$ cat src/rtl/stack_program_counter.sv
// Program counter with a return-address stack for CALL/RET.
// Sticky overflow/underflow flags record CALL-on-full and RET-on-empty.
module stack_program_counter #(
    parameter int               WIDTH        = 16,
    parameter int               DEPTH        = 8,
    parameter logic [WIDTH-1:0] RESET_VECTOR = '0,
    localparam int              CW           = $clog2(DEPTH + 1)
) (
    input  logic             clock,
    input  logic             reset,
    input  logic [2:0]       op,
    input  logic [WIDTH-1:0] new_count,
    input  logic [WIDTH-1:0] offset,
    input  logic             clear_err,
    output logic [WIDTH-1:0] count,
    output logic [CW-1:0]    depth,
    output logic             full,
    output logic             empty,
    output logic             overflow,
    output logic             underflow
);

    localparam int SW = (DEPTH > 1) ? $clog2(DEPTH) : 1;

    typedef enum logic [2:0] {
        OP_HOLD   = 3'd0,
        OP_INC    = 3'd1,
        OP_JUMP   = 3'd2,
        OP_BRANCH = 3'd3,
        OP_CALL   = 3'd4,
        OP_RET    = 3'd5
    } op_e;

    logic [WIDTH-1:0] count_q, count_d;
    logic [CW-1:0]    depth_q, depth_d;
    logic             overflow_q, overflow_d;
    logic             underflow_q, underflow_d;

    logic [WIDTH-1:0] stack_mem [DEPTH];
    logic             push_en;
    logic [WIDTH-1:0] push_data;
    logic [CW-1:0]    top_idx;
    logic [WIDTH-1:0] top_data;
    logic             full_w;
    logic             empty_w;

    assign full_w   = (depth_q == CW'(DEPTH));
    assign empty_w  = (depth_q == '0);
    assign top_idx  = depth_q - CW'(1);
    assign top_data = stack_mem[top_idx[SW-1:0]];

    always_comb begin
        count_d     = count_q;
        depth_d     = depth_q;
        overflow_d  = clear_err ? 1'b0 : overflow_q;
        underflow_d = clear_err ? 1'b0 : underflow_q;
        push_en     = 1'b0;
        push_data   = count_q + WIDTH'(1);

        // A new error event overrides a simultaneous clear_err.
        case (op_e'(op))
            OP_INC: begin
                count_d = count_q + WIDTH'(1);
            end
            OP_JUMP: begin
                count_d = new_count;
            end
            OP_BRANCH: begin
                count_d = count_q + offset;
            end
            OP_CALL: begin
                if (!full_w) begin
                    push_en = 1'b1;
                    depth_d = depth_q + CW'(1);
                    count_d = new_count;
                end else begin
                    overflow_d = 1'b1;
                end
            end
            OP_RET: begin
                if (!empty_w) begin
                    count_d = top_data;
                    depth_d = depth_q - CW'(1);
                end else begin
                    underflow_d = 1'b1;
                end
            end
            default: begin
            end
        endcase
    end

    always_ff @(posedge clock or negedge reset) begin
        if (!reset) begin
            count_q     <= RESET_VECTOR;
            depth_q     <= '0;
            overflow_q  <= 1'b0;
            underflow_q <= 1'b0;
        end else begin
            count_q     <= count_d;
            depth_q     <= depth_d;
            overflow_q  <= overflow_d;
            underflow_q <= underflow_d;
        end
    end

    // Storage is left unreset; entries at or above depth are never read.
    always_ff @(posedge clock) begin
        if (push_en && reset) begin
            stack_mem[depth_q[SW-1:0]] <= push_data;
        end
    end

    assign count     = count_q;
    assign depth     = depth_q;
    assign full      = full_w;
    assign empty     = empty_w;
    assign overflow  = overflow_q;
    assign underflow = underflow_q;

endmodule

$ cat config.mk
export PLATFORM = asap7
export DESIGN_NAME = stack_program_counter
export DESIGN_NICKNAME = d
export VERILOG_FILES = /design/src/rtl/stack_program_counter.sv
export SDC_FILE = /design/constraint.sdc
export NUM_CORES = 1
export LEC_CHECK = 0
export BUFFER_PORTS_ARGS = -buffer_cell BUFx4_ASAP7_75t_R
export CAP_MARGIN = 20
export CORE_MARGIN = 1.5
export CORE_UTILIZATION = 66
export CORNER = BC
export DETAILED_ROUTE_END_ITERATION = 12
export PLACE_DENSITY = 0.95
export SLEW_MARGIN = 0
export SYNTH_ARGS = -nofsm -noshare
export SYNTH_HDL_FRONTEND = slang
export SYNTH_SLANG_ARGS = --single-unit
$ cat constraint.sdc
# times in ps, capacitances in fF
create_clock -name clock -period 520 [get_ports clock]
set_clock_uncertainty 15 [all_clocks]
set_input_delay 52 -clock clock [delete_from_list [all_inputs] [get_ports clock]]
set_output_delay 52 -clock clock [all_outputs]
set_load 2 [all_outputs]
==> flow_summary.toml, run 1 <==
[final_layout]
finalCoreUtilization = 0.741
final_net_count = 1104
antennaDiodeCount = 0
drive_gt1_frac = 0.341
final_common_cell = "AO21x1_ASAP7_75t_R"
area_delta_synth_final_pct = 9.35
post-route-cell-area_sq_um = 138
layout.cells.most_common_list = "142 x AO21x1_ASAP7_75t_R, 128 x DFFHQNx1_ASAP7_75t_R, 96 x INVx1_ASAP7_75t_R"

[yosys]
yosys_register_bits = 150
synthesis.instances = 1018
ys.warnings.count = 1
avgSynthCellArea_sq_um = 0.124
yosysUniqueCellTypes = 37
netlist_area_sq_um = 126
sequential_element_share_of_the_synthesized_area = 0.361
leading_register_cell_type_out_of_synthesis = "DFFHQNx1_ASAP7_75t_R"
synth-async-reset-ratio = 0.147

[grt]
grt_usage = 0.117
grt_overflow = 0
first_global_vias = 8419
grt_first_pass_wirelength_mm = 4.35
grt_start_max_net_pins = 74

[die]
die_area_sq_um = 284
coreArea_sq_um = 187
floorplan.rows = 50
chip_height_microns = 16.8
die_w_microns = 16.8
floorplan.initialDensity = 0.678
io_pins = 62

[clocking]
worstSkewPairLatency_ps = 63
cts_max_path_buffers = 2
clk_root_buffer_cell = "BUFx4_ASAP7_75t_R"
cts_htree_levels = 4
cts_inserted_buffers = 17
post_cts.repair.setup_buffers = 0
post_cts_resize_count = 0
clk_transition_reported_paths_ps = 13
cts_sinks = 150
cts_tree = "done"
hold_fix_buffer_count_after_cts = 4

[sta]
worst_pin_slew_ps = 224
slew-limit-headroom = 0.300
post_layout_minimum_cycle_time_ps = 351
grt_setup_unrepaired = "false"
timing_hold_violations_final = 0
maxSlewViolCount = 0
max_freq_mhz = 2850
final.setup.tns_ps = 0
period_share = 0.676
final_setup_violation_count = 0

[critical_path]
cp_num_cells = 7
reg2reg_depth = 7
critical_path.slowest_cell = "DFFASRHQNx1_ASAP7_75t_R"
capturing_element_type_of_the_critical_path = "flop"
crit_required_ps = 562
critical_path.max_fanout = 73
critical-path-top-delay-family = "compound AO/OA/AOI/OAI gates"
startpoint_class_of_the_critical_path = "flop"
crit_chain = "BUFx3 > OA211x2 > AO21x1 > AO21x1 > AO221x1 > OA211x2 > AO221x1"
timing.reg2reg.setup_slack_ps = 169
timing.rr.end = "count[13]"
worstSetupPathType = "reg2reg"
r2r-start = "depth[1]"
critical_path_arrival_ps = 393
cp_slowest_stage_delay_ps = 68
worstPathBufferInverterCount = 1

[detailed_routing]
dr.first_iter.drc_count = 285
m4WireLength_microns = 395
route.m3.wl_mm = 1.37
drt-m2-wl_microns = 946
wl_per_cell_microns = 2.36
detail_route.vias_per_cell = 8.04
detailroute.via_count = 9470
drt-total-wl_mm = 2.78
remaining_drc_errors = 0
first_pass_iters = 4
ant_nets = 0

[power_and_ir_drop]
powerDensity_nw_per_um2 = 20300
worst_ir_drop_vdd_mv = 8.31
static-leakage-power_nw = 88.4

[job]
drv_cap = 0

[place]
numPortBuffers = 61
place_congestion = 0.627
placed_cell_area_sq_um = 132
place_hpwl_mm = 1.88

[hold_path]
min-delay-path-class = "in2reg"
hp-start = "clear_err"
whs_path_depth = 4
hold_end = "overflow"

[status]
run_status = "finished, final reports clean"
-- where the power goes --
part	switching (mW)	internal (mW)
clock network	0.170	0.285
logic	0.666	0.743
registers	0.163	0.783
total	1.00	1.81
-- through the flow --
stage / std cells / total power, mW / setup slack, ps / hold slack, ps
after floorplan: 1039 / 2.16 / 224 / 20.1
final: 1178 / 2.81 / 169 / 9.22
after global routing: 1178 / 2.88 / 158 / 7.56
after CTS: 1178 / 2.79 / 174 / 8.40
after detailed placement: 1142 / 2.34 / 167 / 29.2
after global placement: 1142 / 2.32 / 169 / 29.3
-- Yosys cell counts (all sizes together), types with 2 or more instances --
cell type / instances / area, sq um
NOR2: 62 / 5.42
OAI22: 2 / 0.292
OA31: 4 / 0.875
AO32: 8 / 0.933
AOI21: 6 / 0.700
OR4: 4 / 0.408
XOR2: 7 / 1.12
XNOR2: 36 / 5.79
OA211: 66 / 7.70
NAND2: 94 / 8.22
MAJ: 5 / 0.656
AO22: 5 / 0.656
DFFHQN: 128 / 37.3
OR2: 24 / 2.10
OR5: 3 / 0.350
OR3: 47 / 4.13
AND4: 6 / 0.612
DFFASRHQN: 22 / 8.34
AO221: 10 / 1.46
AND3: 31 / 2.71
BUF: 63 / 4.59
AO31: 4 / 0.933
AND2: 68 / 5.95
OA22: 2 / 0.292
AOI22: 3 / 0.437
AO21: 142 / 12.4
INV: 96 / 4.20
OAI21: 14 / 1.63
AOI211: 3 / 0.525
OA21: 48 / 4.90
-- worst register-to-register path: stages (launching register included) --
cell and delay (ps):
DFFASRHQNx1_ASAP7_75t_R 68, BUFx3_ASAP7_75t_R 52, OA211x2_ASAP7_75t_R 105, AO21x1_ASAP7_75t_R 18, AO21x1_ASAP7_75t_R 17, AO221x1_ASAP7_75t_R 21, OA211x2_ASAP7_75t_R 28, AO221x1_ASAP7_75t_R 23
-- flip-flops by register name, summed over array words and instances, names as in the netlist --
register and cells:
stack_mem 128, count 16, depth 4, overflow 1, underflow 1
-- worst max-delay path by stage --
stage                     startpoint                to  slack, ps
after floorplan             count[2]  stack_mem[5][15]        224
after global placement         op[0]   stack_mem[1][6]        169
after detailed placement       op[0]  stack_mem[1][10]        167
after CTS                   count[0]         count[10]        174
after global routing        count[0]         count[10]        158
final                       depth[1]         count[13]        169
-- logic make-up (layout without fill, tap and decap cells) --
group	after synthesis	count (layout)	share of synthesized area
simple gates	340	340	0.237
compound gates	319	319	0.270
buf+inv	159	198	0.0695
flops	150	150	0.361
xor+xnor	43	43	0.0547
fa+ha+maj	6	6	0.00680
other cells	1	22	0.000346
-- final cells by class --
cell class | count | area (sq um)
clock buffer | 28 | 5.32
inverter | 96 | 4.20
sequential | 150 | 45.7
clock inverter | 4 | 0.306
tie | 22 | 0.962
multi-input combinational | 708 | 72.0
timing repair buffer | 70 | 6.95
tap | 100 | 2.92
fill | 837 | 48.3
-- metal layers --
layer,share of wire,track usage,up-vias
M1,-,-,3538
M2,0.34,0.275,5067
M3,0.49,0.237,793
M4,0.14,0.0309,72
M5,0.022,0.0265,0
M6,0,0,0
M7,0,0,-
No activity file was read; power rests on OpenSTA's default activity.
==> run 2, diff against run 1 <==
--- a/config.mk
+++ b/config.mk
@@ -5,13 +5,14 @@
 export SDC_FILE = /design/constraint.sdc
 export NUM_CORES = 1
 export LEC_CHECK = 0
+export ABC_AREA = 1
 export BUFFER_PORTS_ARGS = -buffer_cell BUFx4_ASAP7_75t_R
 export CAP_MARGIN = 20
 export CORE_MARGIN = 1.5
-export CORE_UTILIZATION = 66
+export CORE_UTILIZATION = 62
 export CORNER = BC
 export DETAILED_ROUTE_END_ITERATION = 12
-export PLACE_DENSITY = 0.95
+export PLACE_DENSITY = 0.92
 export SLEW_MARGIN = 0
 export SYNTH_ARGS = -nofsm -noshare
 export SYNTH_HDL_FRONTEND = slang
==> constraint.sdc (replaced) <==
# times in ps, capacitances in fF
create_clock -name clock -period 340 [get_ports clock]
set_clock_uncertainty 15 [all_clocks]
set_input_delay 34 -clock clock [delete_from_list [all_inputs] [get_ports clock]]
set_output_delay 34 -clock clock [all_outputs]
set_load 2 [all_outputs]
==> flow_summary.toml, run 2 <==
[yosys]
synth-xor-area-share = 0.0575
yosys_register_bits = 150
yosysUniqueCellTypes = 41
avgSynthCellArea_sq_um = 0.119
leading_register_cell_type_out_of_synthesis = "DFFHQNx1_ASAP7_75t_R"
ys.warnings.count = 1
synth_largest_area_cell = "DFFHQNx1_ASAP7_75t_R"
count_leader_synth = "NOR2x1_ASAP7_75t_R"
synth-simple-area-share = 0.269
synth_compound_area_frac = 0.245
synth-adder-area-share = 0.00149
synthesis.instances = 1153
sequential_element_share_of_the_synthesized_area = 0.333
main_combinational_cell_family_by_area_after_synthesis = "simple AND/OR/NAND/NOR gates"
synthDominantCellAreaShare = 0.273
netlist_area_sq_um = 137
main_area_contributors_after_synthesis = "DFFHQNx1_ASAP7_75t_R 27%, NOR2x1_ASAP7_75t_R 13%, AO21x1_ASAP7_75t_R 9.6%"
synth-async-reset-ratio = 0.147
synth_top_cells_by_count = "197 x NOR2x1_ASAP7_75t_R, 163 x INVx1_ASAP7_75t_R, 150 x AO21x1_ASAP7_75t_R, 128 x DFFHQNx1_ASAP7_75t_R, 114 x NAND2x1_ASAP7_75t_R"

[final_layout]
largest_register_ff_count = 128
area_delta_synth_final_pct = 10.9
post-route-cell-area_sq_um = 152
final_common_cell = "NOR2x1_ASAP7_75t_R"
n_fill_cell = 1009
antennaDiodeCount = 0
layout.cells.most_common_list = "197 x NOR2x1_ASAP7_75t_R, 163 x INVx1_ASAP7_75t_R, 150 x AO21x1_ASAP7_75t_R"
final_net_count = 1281
drive_gt1_frac = 0.212

[grt]
grt_first_pass_wirelength_mm = 4.60
first_global_vias = 9100
grt_overflow = 0
grt_start_max_net_pins = 29
grt_usage = 0.111

[die]
coreArea_sq_um = 217
die_area_sq_um = 319
floorplan.initialDensity = 0.633
die_w_microns = 17.9
io_pins = 62
floorplan.rows = 54
chip_height_microns = 17.9

[clocking]
clk_transition_reported_paths_ps = 13
worstSkewPairLatency_ps = 63
cts_inserted_buffers = 17
post_cts_resize_count = 0
clk_root_buffer_cell = "BUFx4_ASAP7_75t_R"
cts_tree = "done"
cts_htree_levels = 4
cts_max_path_buffers = 2
cts_sinks = 150

[critical_path]
critical_path_arrival_ps = 339
timing.reg2reg.setup_slack_ps = 35
critical_path.slowest_cell = "DFFASRHQNx1_ASAP7_75t_R"
cp_slowest_stage_delay_ps = 70
critical_path.endpoint = "count[7]"
worstSetupPathType = "reg2reg"
crit_required_ps = 374
critical_path.max_fanout = 18
worstPathBufferInverterCount = 2
critical-path-top-delay-family = "simple AND/OR/NAND/NOR gates"
r2r-start = "depth[0]"
cp_common_cell = "NAND2x2_ASAP7_75t_R"
crit_chain = "AND2x4 > NAND2x2 > NOR2x2 > AND3x1 > NOR2x1 > NAND2x2 > BUFx3 > AND2x2 > AOI21x1 > BUFx2"
capturing_element_type_of_the_critical_path = "flop"
crit_path_start = "depth[0]"
timing.rr.end = "count[7]"
cp_num_cells = 10
reg2reg_depth = 10
startpoint_class_of_the_critical_path = "flop"

[power_and_ir_drop]
seqPwrFrac = 0.340
cell_internal_pwr_mw = 2.63
power.share.switching = 0.409
power.switching_mw = 1.82
totalPowerFinal_mw = 4.46
worst_ir_drop_vdd_mv = 9.96
powerDensity_nw_per_um2 = 29400
power_frac_clock = 0.147
static-leakage-power_nw = 91.5
combinationalPowerShare = 0.513

[sta]
post_layout_minimum_cycle_time_ps = 305
maxSlewViolCount = 0
max_freq_mhz = 3280
final.setup.tns_ps = 0
timing_hold_violations_final = 0
setup_slack_ps = 35.3
grt_setup_unrepaired = "false"
worst_pin_slew_ps = 102
final_setup_violation_count = 0
period_share = 0.896
slew-limit-headroom = 0.680

[detailed_routing]
ant_nets = 0
first_pass_iters = 4
wl_per_cell_microns = 2.12
drt-m2-wl_microns = 997
dr.first_iter.drc_count = 199
remaining_drc_errors = 0
route.m3.wl_mm = 1.47
detail_route.vias_per_cell = 7.22
m4WireLength_microns = 360
drt-total-wl_mm = 2.90
detailroute.via_count = 9840

[hold_path]
whs_path_depth = 4
min-delay-path-class = "in2reg"

[place]
numPortBuffers = 61
place_hpwl_mm = 2.13
place_congestion = 0.572
worst_slack_placed_ps = 52.6
placed_cell_area_sq_um = 144

[job]
drv_cap = 0

[status]
run_status = "finished, final reports clean"
[run 2: cell count changes after synthesis, sizes merged, moves of 46 or more]
cell and delta:
NOR2 +139, INV +75, OA211 -62, OAI21 +48
AOI21 +47, AND2 -46, OR3 -46
[run 2: routing by layer]
| layer | GRT usage | vias up | share of wire |
|---|---|---|---|
| M7 | 0 | - | 0 |
| M6 | 0 | 0 | 0.0017 |
| M5 | 0.0218 | 6 | 0.021 |
| M4 | 0.0203 | 73 | 0.12 |
| M3 | 0.235 | 712 | 0.51 |
| M2 | 0.258 | 5236 | 0.34 |
| M1 | - | 3813 | - |
[run 2: tightest hold or removal path, delay by kind of cell]
| kind | cells | cell delay [ps] |
|---|---|---|
| AO/OA/AOI/OAI | 2 | 22 |
| XOR/XNOR | 1 | 19 |
| buffers and inverters | 1 | 16 |
[run 2: power by group through the flow]
stage	sequential, mW	combinational [mW]	clock (mW)
3_3_place_gp	1.53	2.23	0
4_1_cts	1.51	2.28	0.655
3_5_place_dp	1.53	2.25	0
6_report	1.52	2.29	0.655
5_1_grt	1.53	2.38	0.677
2_1_floorplan	1.43	2.08	0
[run 2: layout make-up]
type,instances,area [sq um],area share
clock buffer,22,4.17,0.0275
tie,22,0.962,0.00634
clock inverter,10,1.25,0.00826
multi-input combinational,767,78.5,0.517
timing repair buffer,113,10.6,0.0698
inverter,171,7.61,0.0501
sequential,150,45.7,0.301
tap,108,3.15,0.0207
[run 2: worst min-delay path by stage]
stage	startpoint	endpoint	slack [ps]
2_1_floorplan	reset	count[0]	2
3_3_place_gp	reset	count[13]	27
3_5_place_dp	reset	count[15]	26
4_1_cts	new_count[10]	count[10]	0.4
5_1_grt	offset[6]	count[6]	0.4
6_report	offset[6]	count[6]	1
[run 2: cell families after synthesis]
logic type      count (synthesis)
flops                         150
xor+xnor                       49
buf+inv                       235
fa+ha+maj                       1
compound gates                321
simple gates                  396
other cells                     1
[run 2: per-stage QoR]
| stage | utilization | cells | hold WS [ps] |
|---|---|---|---|
| after global placement | 0.667 | 1303 | 27.1 |
| after CTS | 0.700 | 1360 | 0.359 |
| after floorplan | - | 1174 | 2.10 |
| after global routing | 0.701 | 1363 | 0.385 |
| final | 0.701 | 1363 | 1.21 |
| after detailed placement | 0.667 | 1303 | 26.0 |
[run 2: timing repair]
| item | CTS | global route |
|---|---|---|
| setup buffers | 0 | 0 |
| hold buffers | 25 | 3 |
| endpoints found under the hold margin | 40 | 3 |
==> run 3, diff against run 2 <==
--- a/config.mk
+++ b/config.mk
@@ -5,14 +5,14 @@
 export SDC_FILE = /design/constraint.sdc
 export NUM_CORES = 1
 export LEC_CHECK = 0
-export ABC_AREA = 1
+export ABC_AREA = 0
 export BUFFER_PORTS_ARGS = -buffer_cell BUFx4_ASAP7_75t_R
 export CAP_MARGIN = 20
 export CORE_MARGIN = 1.5
-export CORE_UTILIZATION = 62
+export CORE_UTILIZATION = 61
 export CORNER = BC
 export DETAILED_ROUTE_END_ITERATION = 12
-export PLACE_DENSITY = 0.92
+export PLACE_DENSITY = 0.91
 export SLEW_MARGIN = 0
 export SYNTH_ARGS = -nofsm -noshare
 export SYNTH_HDL_FRONTEND = slang
==> flow_summary.toml, run 3 (synthesized netlist as in run 1, its figures left out) <==
[grt]
grt_first_pass_wirelength_mm = 4.33
grt_overflow = 0
gr-usage-m2 = 0.247
grt_start_max_net_pins = 64
first_global_vias = 8583
use_m3 = 0.234
global_route.peak_usage_layer = "M2"
global_route.usage.m4 = 0.0300
grt_usage = 0.110

[clocking]
cts_tree = "done"
worstSkewPairLatency_ps = 65
post_cts.repair.setup_buffers = 0
clk_root_buffer_cell = "BUFx4_ASAP7_75t_R"
cts_max_path_buffers = 2
cts_sinks = 150
cts_inserted_buffers = 17
clk_transition_reported_paths_ps = 13
cts_htree_levels = 4

[detailed_routing]
detail_route.vias_per_cell = 7.99
wl_per_cell_microns = 2.32
first_pass_iters = 5
remaining_drc_errors = 0
drt-total-wl_mm = 2.79
detailroute.via_count = 9629
dr.first_iter.drc_count = 202
ant_nets = 0

[sta]
maxSlewViolCount = 0
grt_setup_unrepaired = "false"
final_setup_violation_count = 0
post_layout_minimum_cycle_time_ps = 320
finalHoldWorstSlack_ps = 1.03
slew-limit-headroom = 0.646
timing_hold_violations_final = 0
worst_pin_slew_ps = 113
period_share = 0.940
max_freq_mhz = 3130
final.setup.tns_ps = 0

[place]
numPortBuffers = 61
place_congestion = 0.585
place_hpwl_mm = 1.89

[critical_path]
cp_common_cell = "OR5x1_ASAP7_75t_R"
crit_required_ps = 384
critical_path.max_fanout = 8
cp_slowest_stage_delay_ps = 50
crit_chain = "OR5x1 > OR5x1 > OR3x1 > OR2x2 > OR3x2 > XNOR2x1 > AND2x2 > AO21x1"
critical_path_arrival_ps = 364
worstSetupPathType = "reg2reg"
startpoint_class_of_the_critical_path = "flop"
capturing_element_type_of_the_critical_path = "flop"
critical_path.slowest_cell = "DFFASRHQNx1_ASAP7_75t_R"
worstPathBufferInverterCount = 0
critical-path-top-delay-family = "simple AND/OR/NAND/NOR gates"

[job]
drv_cap = 0

[die]
die_area_sq_um = 303
io_pins = 62
floorplan.rows = 52
coreArea_sq_um = 202
floorplan.initialDensity = 0.627
die_w_microns = 17.4
chip_height_microns = 17.4

[final_layout]
area_delta_synth_final_pct = 11.2
antennaDiodeCount = 0
drive_gt1_frac = 0.355
final_common_cell = "AO21x1_ASAP7_75t_R"
largest_register_ff_count = 128
final_net_count = 1127
layout.cells.most_common_list = "142 x AO21x1_ASAP7_75t_R, 128 x DFFHQNx1_ASAP7_75t_R, 96 x INVx1_ASAP7_75t_R"

[power_and_ir_drop]
static-leakage-power_nw = 90.2
powerDensity_nw_per_um2 = 30700
worst_ir_drop_vdd_mv = 10.6

[status]
run_status = "finished, final reports clean"

[hold_path]
min-delay-path-class = "in2reg"
run 3: cell count changes in the layout (fill, tap and decap cells not counted), moves of 16 or more:
cell	before	now
NOR2x1_ASAP7_75t_R	197	62
INVx1_ASAP7_75t_R	163	96
OA211x2_ASAP7_75t_R	4	66
AND2x2_ASAP7_75t_R	20	68
OAI21x1_ASAP7_75t_R	62	14
AOI21x1_ASAP7_75t_R	53	6
OR3x1_ASAP7_75t_R	1	46
OA21x2_ASAP7_75t_R	19	48
XOR2x2_ASAP7_75t_R	33	7
NAND2x1_ASAP7_75t_R	114	94
XNOR2x2_ASAP7_75t_R	15	35
OR2x2_ASAP7_75t_R	8	24
run 3: area by class of cell:
cell class / count / area, sq um
sequential: 150 / 45.7
clock buffer: 29 / 5.51
tie: 22 / 0.962
tap: 104 / 3.03
clock inverter: 3 / 0.248
fill: 947 / 61.1
inverter: 96 / 4.20
multi-input combinational: 708 / 72.0
timing repair buffer: 93 / 9.01
run 3: worst paths after layout:
| path | from | endpoint | slack [ps] | cells past startpoint |
|---|---|---|---|---|
| worst min-delay path | offset[6] | count[6] | 1 | 4 |
| min in group asynchronous | reset | overflow | 6 | 4 |
| worst min register to register | stack_mem[2][3] | stack_mem[2][3] | 30 | 2 |
| worst max-delay path | count[2] | stack_mem[5][15] | 20 | 8 |
| max in group asynchronous | reset | count[15] | 275 | 4 |
| worst max register to register | count[2] | stack_mem[5][15] | 20 | 8 |
run 3: repair_timing:
item | CTS | global route
setup endpoints to repair | 0 | 0
gates resized for setup | 0 | 0
endpoints found under the hold margin | 27 | 3
hold buffers | 11 | 2
run 3: tightest hold or removal path: stages:
cell                 delay, ps
BUFx4_ASAP7_75t_R           18
XNOR2x2_ASAP7_75t_R         22
OAI21x1_ASAP7_75t_R          9
AOI22x1_ASAP7_75t_R          7
run 3: where the power goes:
part / leakage, nW / internal (mW) / switching [mW]
combinational: 63.5 / 1.15 / 1.05
clock: 5.32 / 0.447 / 0.262
sequential: 21.4 / 1.20 / 0.218
run 3: per-layer routing:
| layer | wire, microns | vias up |
|---|---|---|
| M1 | - | 3584 |
| M2 | 964 | 5265 |
| M3 | 1420 | 710 |
| M4 | 341 | 68 |
| M5 | 57 | 2 |
| M6 | 7 | 0 |
| M7 | 0 | - |
run 3: stage by stage:
stage	utilization	std cells	setup WS, ps	total power [mW]	area (sq um)
2_1_floorplan	-	1039	44.0	3.30	127
3_3_place_gp	0.664	1160	26.7	3.56	134
6_report	0.697	1205	20.3	4.32	141
5_1_grt	0.697	1205	18.2	4.43	141
3_5_place_dp	0.664	1160	24.9	3.59	134
4_1_cts	0.696	1203	26.9	4.30	140
